[config.mk]
export PLATFORM = asap7
export DESIGN_NAME = stopwatch_time_counter
export DESIGN_NICKNAME = d
export VERILOG_FILES = /design/src/rtl/stopwatch_pkg.sv /design/src/rtl/stopwatch_time_counter_bcd_digit_counter.sv /design/src/rtl/stopwatch_time_counter.sv
export SDC_FILE = /design/constraint.sdc
export NUM_CORES = 1
export LEC_CHECK = 0
export ABC_AREA = 1
export BUFFER_PORTS_ARGS = -buffer_cell BUFx2_ASAP7_75t_R
export CAP_MARGIN = 0
export CORE_MARGIN = 1.2
export CORE_UTILIZATION = 55
export CORNER = TC
export DETAILED_ROUTE_END_ITERATION = 10
export PLACE_DENSITY_LB_ADDON = 0.2
export SYNTH_ARGS = -nofsm -noshare
export SYNTH_HDL_FRONTEND = slang
export SYNTH_SLANG_ARGS = --single-unit
[constraint.sdc]
# times in ps, capacitances in fF
create_clock -name clk -period 280 [get_ports clk]
set_clock_uncertainty 10 [all_clocks]
set_input_delay 14 -clock clk [delete_from_list [all_inputs] [get_ports clk]]
set_output_delay 14 -clock clk [all_outputs]
set_load 3 [all_outputs]
[src/rtl/stopwatch_pkg.sv]
// Shared stopwatch constants: BCD digit limits and control FSM state encodings.
// Latency: n/a (declarations only).
// Backpressure: n/a.
package stopwatch_pkg;

    localparam int DIGIT_W = 4;

    localparam logic [DIGIT_W-1:0] SEC_TENS_MAX = 4'd5;
    localparam logic [DIGIT_W-1:0] BCD_MAX      = 4'd9;

    // Run/pause/reset states shared by the control FSM and the display logic
    typedef enum logic [1:0] {
        RES   = 2'd0,
        RUN   = 2'd1,
        PAUSE = 2'd2
    } sw_state_t;

    // Next value of a BCD digit that wraps to zero after max
    function automatic logic [DIGIT_W-1:0] bcd_next(input logic [DIGIT_W-1:0] q,
                                                    input logic [DIGIT_W-1:0] max);
        return (q == max) ? '0 : q + DIGIT_W'(1);
    endfunction

endpackage

[src/rtl/stopwatch_time_counter_bcd_digit_counter.sv]
// One BCD time digit counting 0..MAX, with a combinational carry out for chaining.
// Latency: q updates on the edge after inc; carry is same-cycle.
// Backpressure: none; clr overrides inc, hold when neither is set.
module bcd_digit_counter
    import stopwatch_pkg::*;
#(
    parameter logic [DIGIT_W-1:0] MAX = BCD_MAX
) (
    input  logic               clk,
    input  logic               rst,
    input  logic               clr,
    input  logic               inc,
    output logic [DIGIT_W-1:0] q,
    output logic               carry
);

    logic [DIGIT_W-1:0] q_q;
    logic [DIGIT_W-1:0] q_d;

    // Next digit value: clear first, then step with wrap, otherwise hold
    always_comb begin
        q_d = q_q;
        if (clr) begin
            q_d = '0;
        end else if (inc) begin
            q_d = bcd_next(q_q, MAX);
        end
    end

    // Digit register with synchronous reset
    always_ff @(posedge clk) begin
        if (rst) begin
            q_q <= '0;
        end else begin
            q_q <= q_d;
        end
    end

    assign q     = q_q;
    assign carry = inc & (q_q == MAX);

endmodule

[src/rtl/stopwatch_time_counter.sv]
// Seconds prescaler plus MM:SS BCD time counter with one-cycle sec_tick/rollover pulses.
// Latency: digits and pulses update one cycle after the terminal prescaler edge.
// Backpressure: none; count_en=0 holds all state, clear zeroes it.
module stopwatch_time_counter
    import stopwatch_pkg::*;
#(
    parameter int CLK_DIV = 100_000_000
) (
    input  logic               clk,
    input  logic               rst,
    input  logic               count_en,
    input  logic               clear,
    output logic [DIGIT_W-1:0] sec_ones,
    output logic [DIGIT_W-1:0] sec_tens,
    output logic [DIGIT_W-1:0] min_ones,
    output logic [DIGIT_W-1:0] min_tens,
    output logic               sec_tick,
    output logic               rollover
);

    localparam int PW = (CLK_DIV > 1) ? $clog2(CLK_DIV) : 1;
    localparam logic [PW-1:0] PRE_LAST = PW'(CLK_DIV - 1);

    logic [PW-1:0] pre_q, pre_d;
    logic          sec_tick_q, sec_tick_d;
    logic          rollover_q, rollover_d;

    logic          pre_term;
    logic          sec_inc;
    logic          c_so, c_st, c_mo, c_mt;

    // A second completes on an enabled cycle at the last prescaler count; clear cancels it
    assign pre_term = count_en & (pre_q == PRE_LAST);
    assign sec_inc  = pre_term & ~clear;

    // Prescaler and pulse next-state; pause keeps the partial second
    always_comb begin
        pre_d      = pre_q;
        sec_tick_d = sec_inc;
        rollover_d = c_mt;
        if (clear) begin
            pre_d = '0;
        end else if (count_en) begin
            pre_d = pre_term ? '0 : pre_q + PW'(1);
        end
    end

    // Prescaler and pulse registers with synchronous reset
    always_ff @(posedge clk) begin
        if (rst) begin
            pre_q      <= '0;
            sec_tick_q <= 1'b0;
            rollover_q <= 1'b0;
        end else begin
            pre_q      <= pre_d;
            sec_tick_q <= sec_tick_d;
            rollover_q <= rollover_d;
        end
    end

    bcd_digit_counter #(.MAX(BCD_MAX)) u_sec_ones (
        .clk(clk), .rst(rst), .clr(clear), .inc(sec_inc), .q(sec_ones), .carry(c_so)
    );

    bcd_digit_counter #(.MAX(SEC_TENS_MAX)) u_sec_tens (
        .clk(clk), .rst(rst), .clr(clear), .inc(c_so), .q(sec_tens), .carry(c_st)
    );

    bcd_digit_counter #(.MAX(BCD_MAX)) u_min_ones (
        .clk(clk), .rst(rst), .clr(clear), .inc(c_st), .q(min_ones), .carry(c_mo)
    );

    // Carry out of the top digit marks the 99:59 -> 00:00 wrap
    bcd_digit_counter #(.MAX(BCD_MAX)) u_min_tens (
        .clk(clk), .rst(rst), .clr(clear), .inc(c_mo), .q(min_tens), .carry(c_mt)
    );

    assign sec_tick = sec_tick_q;
    assign rollover = rollover_q;

endmodule

==> results of run 1 <==
-- logic make-up (layout without fill, tap and decap cells) --
group           after synthesis  after routing
flops                        45             45
simple gates                166            166
xor+xnor                     13             13
buf+inv                      57            130
compound gates               55             55
-- worst reg2reg max path, stage by stage (launching register included) --
cell and delay [ps]:
DFFHQNx1 71, NAND2x1 31, INVx1 18, NAND2x1 15
NOR2x1 15, NAND2x1 15, NOR3x1 30, NAND2x2 25
BUFx6f 24, NAND2x2 9, AOI21x1 11
-- routing by layer --
layer	part of all wire (%)	vias to the layer above	global-route usage, %
M1	-	1216	-
M2	42	1520	17.5
M3	50	115	14.4
M4	6.5	13	1.63
M5	1.8	0	1.46
M6	0	0	0
M7	0	-	0
-- path summary, 6_finish.rpt --
| path | from | endpoint | cells past startpoint |
|---|---|---|---|
| hold / removal | rst | u_sec_ones.q[2]$_SDFFE_PP0P_ | 4 |
| setup reg to reg | pre_q[9]$_SDFFE_PP0P_ | u_sec_tens.q[2]$_SDFFE_PP0P_ | 10 |
| hold reg to reg | pre_q[6]$_SDFFE_PP0P_ | pre_q[6]$_SDFFE_PP0P_ | 2 |
| setup / recovery | pre_q[9]$_SDFFE_PP0P_ | u_sec_tens.q[2]$_SDFFE_PP0P_ | 10 |
-- power by group --
group          internal (mW)  leakage (nW)  total [mW]  switching, mW
clock                 0.0348         0.725      0.0961         0.0613
sequential             0.189          9.84       0.189       0.000301
combinational        0.00628          38.0      0.0154        0.00909
-- timing repair --
item,CTS,global route
endpoints found under the hold margin,6,0
pin swaps,4,17
setup buffers,3,8
gates cloned,0,0
setup endpoints to repair,9,26
gates resized for setup,2,9
hold buffers,6,0
-- Yosys cell counts --
master     n
XNOR2x2    2
INVx2      5
OR2x2      4
OA21x2    14
BUFx3      1
OR3x1     11
AOI211x1   2
NOR3x2     1
BUFx6f     1
AND2x2    10
AND3x1    23
AND2x4     2
NAND2x1   39
OA211x2    1
NAND3x2    2
NOR2x2     5
XOR2x2     9
XOR2x1     2
OAI21x1   11
OR4x1      2
AND4x1     4
AOI21x1   17
INVx1     44
BUFx2      5
INVx6      1
NAND3x1    7
NOR3x1     7
DFFHQNx1  45
NAND2x2    6
NOR2x1    42
AO21x1     8
OR3x2      1
AOI221x1   2
-- registers in the layout, summed over array words and instances, names as in the netlist --
signal / flops
pre_q: 27
rollover: 1
u_min_tens.q: 4
u_sec_ones.q: 4
u_sec_tens.q: 4
sec_tick: 1
u_min_ones.q: 4
-- area by class of cell --
class / instances / area (um^2) / area share, %
inverter: 50 / 2.38 / 4.75
sequential: 45 / 13.1 / 26.2
clock inverter: 1 / 0.0729 / 0.146
tap: 62 / 1.81 / 3.62
multi-input combinational: 234 / 25.9 / 51.7
timing repair buffer: 73 / 6.20 / 12.4
clock buffer: 6 / 0.569 / 1.14
-- metrics by stage --
stage          setup WS [ps]  cell area [um^2]  setup TNS [ps]
2_1_floorplan          -17.2              41.5           -44.1
3_3_place_gp           0.157              47.4               0
3_5_place_dp           -2.07              47.4           -12.0
4_1_cts                -4.60              48.8           -26.1
5_1_grt                -16.0              50.0            -164
6_report               -5.54              50.0           -49.7
==> results.sh, run 1 <==
export IMPL_status="finished with violations"
export IMPL_violations="setup timing"
export IMPL_clkTransAtPathRegs_ps=43
export IMPL_wl_m4_um=46
export IMPL_io_buffer_count=21
export IMPL_placed_cells=447
export IMPL_synth_seq_cells=45
export IMPL_cp_max_fo=5
export IMPL_hpwlAfterDp_um=552
export IMPL_ys_types=33
export IMPL_synth_top_cell_area_share_pct=31.7
export IMPL_io_pins=22
export IMPL_first_pass_iters=2
export IMPL_gp_congestion=0.556
export IMPL_worst_pin_slew_ps=58.4
export IMPL_power_uw=300
export IMPL_n_antenna_cell=0
export IMPL_dieArea_um2=123
export IMPL_via_per_inst=6.08
export IMPL_instances_no_fill=471
export IMPL_grt_max_degree=14
export IMPL_grt_overflow=0
export IMPL_slew_viol_final=0
export IMPL_synthTopCellsByArea="DFFHQNx1, NOR2x1, NAND2x1, AND3x1, AOI21x1"
export IMPL_postLayoutCoreUtil_pct=69.6
export IMPL_timing_final_crit_share_pct=102
export IMPL_fillers=389
export IMPL_yosysSeqAreaShare_pct=31.7
export IMPL_core_region_area_um2=71.9
export IMPL_path_class="reg2reg"
export IMPL_syn_area_per_cell_um2=0.123
export IMPL_syn_area_um2=41.5
export IMPL_cts_tree="built"
export IMPL_fmax_mhz=3500
export IMPL_cpMostUsedCell="NAND2x1"
export IMPL_hold_viol_final=0
export IMPL_num_vias=2864
export IMPL_worstSkewPairLatency_ps=57
export IMPL_cp_start_kind="flip-flop"
export IMPL_grt_usage_pct=7.22
export IMPL_cts_sinks=45
export IMPL_cp_cell_sequence="NAND2x1, INVx1, NAND2x1, NOR2x1, NAND2x1, NOR3x1, NAND2x2, BUFx6f, NAND2x2, AOI21x1"
export IMPL_setup_viol=10
export IMPL_rsz0062_at_grt="yes"
export IMPL_drv_cap=0
export IMPL_dr_first_iter_drc_count=33
export IMPL_grt_pass1_wl_mm=1.18
export IMPL_row_count=31
export IMPL_yosysWarnings=1
export IMPL_synthSimpleGateAreaFrac_pct=41.0
export IMPL_dr_wl_m3_um=352
export IMPL_syn_nets=340
export IMPL_area_delta_synth_final_pct=20.6
export IMPL_cpPeakStageDelay_ps=71
export IMPL_cts_made_buffers=5
export IMPL_grt_pass1_vias=2743
export IMPL_htree_levels=2
export IMPL_synthAdderAreaFrac_pct=0
export IMPL_finalWorstSetupSlack_ps=-5.54
export IMPL_cp_slowest_cell="DFFHQNx1"
export IMPL_post_route_min_period_ps=286
export IMPL_root_buffer="BUFx2"
export IMPL_clockBufferDepth=2
export IMPL_final_common_cell="DFFHQNx1"
export IMPL_irDropWorstVdd_uv=2950
export IMPL_die_h_um=11.1
export IMPL_die_w_um=11.1
export IMPL_totalWireLength_um=706
export IMPL_maxSlewHeadroom_pct=81.7
export IMPL_nets=413
export IMPL_holdWs_ps=3.98
export IMPL_path_buf_inv=2
export IMPL_min_path_type="in2reg"
export IMPL_crit_arrival_ps=317
export IMPL_yosys_area_top_type="DFFHQNx1"
export IMPL_synth_cells=336
export IMPL_synth_compound_area_share_pct=15.1
export IMPL_r2r_slack_ps=-6
export IMPL_wire_per_inst_um=1.50
export IMPL_wl_m2_um=293
export IMPL_drive_above_1_share_pct=37.4
export IMPL_crit_family="simple AND/OR/NAND/NOR gates"
export IMPL_drc=0
export IMPL_worstPathRequired_ps=311
export IMPL_ant_nets=0
export IMPL_p_per_area_nw_per_um2=6010
export IMPL_synth_comb_area_leader="simple AND/OR/NAND/NOR gates"
export IMPL_start_util_pct=57.7
export IMPL_synth_xor_area_share_pct=5.10
export IMPL_most_common_layout_cells="DFFHQNx1, BUFx3, INVx1, NOR2x1, NAND2x1"
export IMPL_power_leakage_nw=48.5
export IMPL_critical_path_endpoint_type="flip-flop"
No activity file was read; power rests on OpenSTA's default activity.
==> run 2: changes to the inputs <==
--- a/config.mk
+++ b/config.mk
@@ -14,4 +14,5 @@
 export DETAILED_ROUTE_END_ITERATION = 10
 export PLACE_DENSITY_LB_ADDON = 0.2
+export SKIP_CTS_REPAIR_TIMING = 1
 export SYNTH_ARGS = -nofsm -noshare
 export SYNTH_HDL_FRONTEND = slang
--- a/constraint.sdc
+++ b/constraint.sdc
@@ -4,3 +4,3 @@
 set_input_delay 14 -clock clk [delete_from_list [all_inputs] [get_ports clk]]
 set_output_delay 14 -clock clk [all_outputs]
-set_load 3 [all_outputs]
+set_load 5 [all_outputs]
==> run 2 against run 1 <==
The run still ends with setup timing unresolved. Routed wire length shrank 1.1%. Global-route usage shrank 0.15 points. Sequential cell count is the same. Power is essentially flat. Die area is the same. Fmax shrank 0.51%. Sequential power is essentially flat. Setup slack lost 1.5 ps. Combinational power is essentially flat. Register-to-register slack is essentially flat. Non-clock buffer count shrank 1. Critical path depth shrank 1.
==> results.sh, run 2 (synthesis results as in run 1) <==
export IMPL_status="finished with violations"
export IMPL_violations="setup timing"
export IMPL_path_class="reg2reg"
export IMPL_num_vias=2833
export IMPL_post_route_min_period_ps=287
export IMPL_n_antenna_cell=0
export IMPL_grt_usage_pct=7.07
export IMPL_final_common_cell="DFFHQNx1"
export IMPL_timing_rr_end="u_min_ones.q[2]$_SDFFE_PP0P_"
export IMPL_drv_cap=0
export IMPL_drc=0
export IMPL_cpPeakStageDelay_ps=70
export IMPL_crit_family="simple AND/OR/NAND/NOR gates"
export IMPL_cp_max_fo=7
export IMPL_r2r_slack_ps=-7
export IMPL_gp_congestion=0.556
export IMPL_worstPathRequired_ps=310
export IMPL_dr_wl_m3_um=345
export IMPL_clockBufferDepth=2
export IMPL_cts_sinks=45
export IMPL_worst_r2r_cell_count=9
export IMPL_worst_pin_slew_ps=60.0
export IMPL_io_pins=22
export IMPL_cts_made_buffers=5
export IMPL_area_delta_synth_final_pct=20.2
export IMPL_root_buffer="BUFx2"
export IMPL_fmax_mhz=3480
export IMPL_critical_path_endpoint_type="flip-flop"
export IMPL_cts_tree="built"
export IMPL_first_pass_iters=4
export IMPL_wire_per_inst_um=1.49
export IMPL_largest_register="pre_q"
export IMPL_p_per_area_nw_per_um2=6030
export IMPL_path_buf_inv=1
export IMPL_hold_path_cell_count=5
export IMPL_clkTransAtPathRegs_ps=43
export IMPL_crit_end="u_min_ones.q[2]$_SDFFE_PP0P_"
export IMPL_rr_startpoint="pre_q[10]$_SDFFE_PP0P_"
export IMPL_regArea_um2=13.1
export IMPL_setup_viol=10
export IMPL_cp_num_cells=9
export IMPL_dr_first_iter_drc_count=44
export IMPL_row_count=31
export IMPL_post_place_ws_ps=-2.07
export IMPL_cp_start_kind="flip-flop"
export IMPL_worstSkewPairLatency_ps=57
export IMPL_drive_above_1_share_pct=36.5
export IMPL_fillers=385
export IMPL_core_region_area_um2=71.9
export IMPL_totalWireLength_um=698
export IMPL_ant_nets=0
export IMPL_cpMostUsedCell="NAND2x1"
export IMPL_hpwlAfterDp_um=552
export IMPL_cp_slowest_cell="DFFHQNx1"
export IMPL_via_per_inst=6.03
export IMPL_grt_pass1_wl_mm=1.16
export IMPL_grt_max_degree=14
export IMPL_dieArea_um2=123
export IMPL_irDropWorstVdd_uv=2940
export IMPL_htree_levels=2
export IMPL_largest_reg_flops=27
export IMPL_io_buffer_count=21
export IMPL_grt_overflow=0
export IMPL_wl_m4_um=38
export IMPL_rsz0062_at_grt="yes"
export IMPL_min_path_type="in2reg"
export IMPL_most_common_layout_cells="DFFHQNx1, INVx1, BUFx3, NOR2x1, NAND2x1"
export IMPL_crit_arrival_ps=317
export IMPL_critPathLaunch="pre_q[10]$_SDFFE_PP0P_"
export IMPL_die_h_um=11.1
export IMPL_hold_viol_final=0
export IMPL_nets=412
export IMPL_timing_final_crit_share_pct=102
export IMPL_grt_pass1_vias=2681
export IMPL_maxSlewHeadroom_pct=81.2
export IMPL_power_leakage_nw=48.3
export IMPL_finalWorstSetupSlack_ps=-6.99
export IMPL_multi_input_area_um2=25.7
export IMPL_slew_viol_final=0
export IMPL_cp_cell_sequence="NAND2x1, INVx1, NAND2x1, NOR2x1, NAND2x1, NOR3x1, NAND3x2, NAND2x1, AOI21x1"
export IMPL_die_w_um=11.1
export IMPL_postLayoutCoreUtil_pct=69.3
export IMPL_wl_m2_um=300
export IMPL_start_util_pct=57.7
run 2: worst min path at each step:
stage	startpoint	endpoint	slack (ps)
detailed placement	rst	rollover$_SDFF_PP0_	43
CTS	rst	rollover$_SDFF_PP0_	-26
floorplan	rst	rollover$_SDFF_PP0_	22
finish	rst	rollover$_SDFF_PP0_	5
global route	rst	rollover$_SDFF_PP0_	4
global placement	rst	rollover$_SDFF_PP0_	43
run 2: cell type report:
cell class | count | area share [%]
Clock buffer | 6 | 1.14
Tap cell | 62 | 3.63
Clock inverter | 1 | 0.146
Inverter | 50 | 4.74
Timing Repair Buffer | 72 | 12.3
Multi-Input combinational cell | 234 | 51.7
Sequential cell | 45 | 26.3
run 2: power breakdown:
part	total (mW)	internal [mW]	switching (mW)	leakage (nW)
clock network	0.0962	0.0348	0.0615	0.725
registers	0.189	0.189	0.000192	9.84
logic	0.0152	0.00611	0.00903	37.7
run 2: worst register-to-register path: cells and delay by family, from the launching register on:
family	cells	stage delay, ps
AND/OR/NAND/NOR	7	159
AO/OA/AOI/OAI	1	14
flip-flops	1	70
buffers and inverters	1	18
run 2: metrics by stage:
step / hold slack, ps / cells / instance area [um^2] / setup TNS (ps) / power [mW]
2_1_floorplan: 21.8 / 336 / 41.5 / -44.1 / 0.208
3_3_place_gp: 43.0 / 447 / 47.4 / 0 / 0.211
3_5_place_dp: 42.6 / 447 / 47.4 / -12.0 / 0.211
4_1_cts: -26.0 / 454 / 48.1 / -39.2 / 0.299
5_1_grt: 4.07 / 470 / 49.8 / -187 / 0.308
6_report: 5.11 / 470 / 49.8 / -55.4 / 0.300
run 2: metal layers:
metal / GRT usage, % / part of all wire (%) / vias to the layer above
M1: - / - / 1214
M2: 17.2 / 43 / 1511
M3: 13.9 / 49 / 95
M4: 1.67 / 5.4 / 13
M5: 1.46 / 1.9 / 0
M6: 0 / 0 / 0
M7: 0 / 0 / -
==> run 3: changes to the inputs <==
CORE_UTILIZATION = 56   (was 55)
CTS_BUF_LIST = BUFx8_ASAP7_75t_R   (was default)
==> run 3 against run 2 <==
Design area up 0.38%. Fmax up 1.8%. First-iteration DRC count up 4.5%. The run still ends with setup timing unresolved. Count of clock-buffer cells in the layout down 1. Via count up 2.2%.
==> results.sh, run 3 (synthesis results as in run 1) <==
export IMPL_clkPwrFrac_pct=38.6
export IMPL_slew_viol_final=0
export IMPL_r2r_slack_ps=-2
export IMPL_grt_max_degree=17
export IMPL_p_comb_share_pct=4.4
export IMPL_power_leakage_nw=49.1
export IMPL_violations="setup timing"
export IMPL_largest_reg_flops=27
export IMPL_grt_overflow=0
export IMPL_cp_start_kind="flip-flop"
export IMPL_row_count=31
export IMPL_most_common_layout_cells="DFFHQNx1, INVx1, NOR2x1, BUFx3, NAND2x1"
export IMPL_status="finished with violations"
export IMPL_rsz0062_at_grt="yes"
export IMPL_clkTransAtPathRegs_ps=18
export IMPL_hold_viol_final=0
export IMPL_dieArea_um2=121
export IMPL_final_common_cell="DFFHQNx1"
export IMPL_maxSlewHeadroom_pct=79.2
export IMPL_switchingPower_uw=74.6
export IMPL_grt_pass1_vias=2676
export IMPL_internal_power_uw=260
export IMPL_worstSkewPairLatency_ps=49
export IMPL_p_per_area_nw_per_um2=6690
export IMPL_postLayoutCoreUtil_pct=70.0
export IMPL_rr_startpoint="pre_q[10]$_SDFFE_PP0P_"
export IMPL_seq_power_share_pct=57.1
export IMPL_start_util_pct=58.0
export IMPL_first_pass_iters=3
export IMPL_root_buffer="BUFx8"
export IMPL_setup_viol=2
export IMPL_die_w_um=11.0
export IMPL_ant_nets=0
export IMPL_timing_final_crit_share_pct=101
export IMPL_hold_path_cell_count=4
export IMPL_cp_max_fo=4
export IMPL_dr_first_iter_drc_count=46
export IMPL_worst_pin_slew_ps=66.6
export IMPL_cts_made_buffers=5
export IMPL_core_region_area_um2=71.4
export IMPL_cpPeakStageDelay_ps=64
export IMPL_via_per_inst=6.18
export IMPL_wire_per_inst_um=1.54
export IMPL_area_delta_synth_final_pct=20.6
export IMPL_hpwlAfterDp_um=566
export IMPL_nets=410
export IMPL_drv_cap=0
export IMPL_io_pins=22
export IMPL_n_antenna_cell=0
export IMPL_grt_usage_pct=7.37
export IMPL_worstPathRequired_ps=314
export IMPL_totalWireLength_um=723
export IMPL_cts_sinks=45
export IMPL_cts_tree="built"
export IMPL_power_switching_share_pct=22.3
export IMPL_clockBufferDepth=2
export IMPL_post_route_min_period_ps=282
export IMPL_critical_path_endpoint_type="flip-flop"
export IMPL_largest_register="pre_q"
export IMPL_die_h_um=11.0
export IMPL_crit_arrival_ps=316
export IMPL_drc=0
export IMPL_htree_levels=2
export IMPL_gp_congestion=0.589
export IMPL_hold_path_end="rollover$_SDFF_PP0_"
export IMPL_finalWorstSetupSlack_ps=-1.89
export IMPL_min_from="rst"
export IMPL_worst_r2r_cell_count=11
export IMPL_fmax_mhz=3550
export IMPL_path_class="reg2reg"
export IMPL_cp_slowest_cell="DFFHQNx1"
export IMPL_multi_input_area_um2=25.6
export IMPL_grt_pass1_wl_mm=1.18
export IMPL_regArea_um2=13.1
export IMPL_io_buffer_count=21
export IMPL_num_vias=2894
export IMPL_drive_above_1_share_pct=35.5
export IMPL_fillers=395
export IMPL_cp_cell_sequence="NOR2x1, NAND2x1, NOR2x1, NAND2x1, NOR2x1, NAND2x1, INVx2, NAND2x2, OAI21x1, NAND2x2, NOR2x2"
export IMPL_timing_rr_end="pre_q[24]$_SDFFE_PP0P_"
export IMPL_post_place_ws_ps=-6.80
export IMPL_irDropWorstVdd_uv=3380
export IMPL_min_path_type="in2reg"
==> run 3: worst max-delay path: cells and delay by family, from the launching register on <==
kind,cells,cell delay [ps]
DFF,1,64
and+or+nand+nor,9,168
AOI/OAI and AO/OA,1,15
buffers and inverters,1,17
==> run 3: metrics by stage <==
stage	TNS, ps	area, um^2	std cells	hold WS, ps	power [mW]
floorplan	-44.1	41.5	336	21.8	0.208
global placement	-6.94	47.6	448	43.8	0.211
detailed placement	-49.0	47.6	448	43.7	0.211
CTS	-12.5	48.6	455	-10.4	0.333
global route	-97.7	50.0	468	5.81	0.341
finish	-1.92	50.0	468	4.88	0.334
==> run 3: power groups by stage <==
stage	registers, mW	clock network, mW	logic [mW]
final	0.191	0.129	0.0146
after detailed placement	0.198	0	0.0131
after global routing	0.190	0.135	0.0152
after floorplan	0.198	0	0.00979
after CTS	0.191	0.129	0.0131
after global placement	0.198	0	0.0130
==> run 3: layer usage <==
layer / global-route usage [%] / wire length, um / up-vias
M1: - / - / 1209
M2: 17.7 / 303 / 1547
M3: 14.6 / 356 / 121
M4: 1.81 / 51 / 17
M5: 1.67 / 12 / 0
M6: 0 / 0 / 0
M7: 0 / 0 / -
==> run 3: final cells by class <==
cell class,instances,area share (%)
timing repair buffer,70,12.3
sequential,45,26.2
tap,62,3.62
clock buffer,5,1.75
inverter,50,4.70
clock inverter,2,0.262
multi-input combinational,234,51.2
==> run 3: worst max-delay path by stage <==
stage	from	endpoint	slack [ps]	cells past startpoint
3_3_place_gp	pre_q[9]$_SDFFE_PP0P_	u_min_ones.q[3]$_SDFFE_PP0P_	-2	9
3_5_place_dp	pre_q[9]$_SDFFE_PP0P_	u_min_tens.q[3]$_SDFFE_PP0P_	-7	9
6_report	pre_q[10]$_SDFFE_PP0P_	pre_q[24]$_SDFFE_PP0P_	-2	11
5_1_grt	pre_q[10]$_SDFFE_PP0P_	u_min_tens.q[3]$_SDFFE_PP0P_	-13	9
2_1_floorplan	pre_q[5]$_SDFFE_PP0P_	u_min_ones.q[0]$_SDFFE_PP0P_	-17	8
4_1_cts	pre_q[9]$_SDFFE_PP0P_	u_sec_tens.q[0]$_SDFFE_PP0P_	-2	10
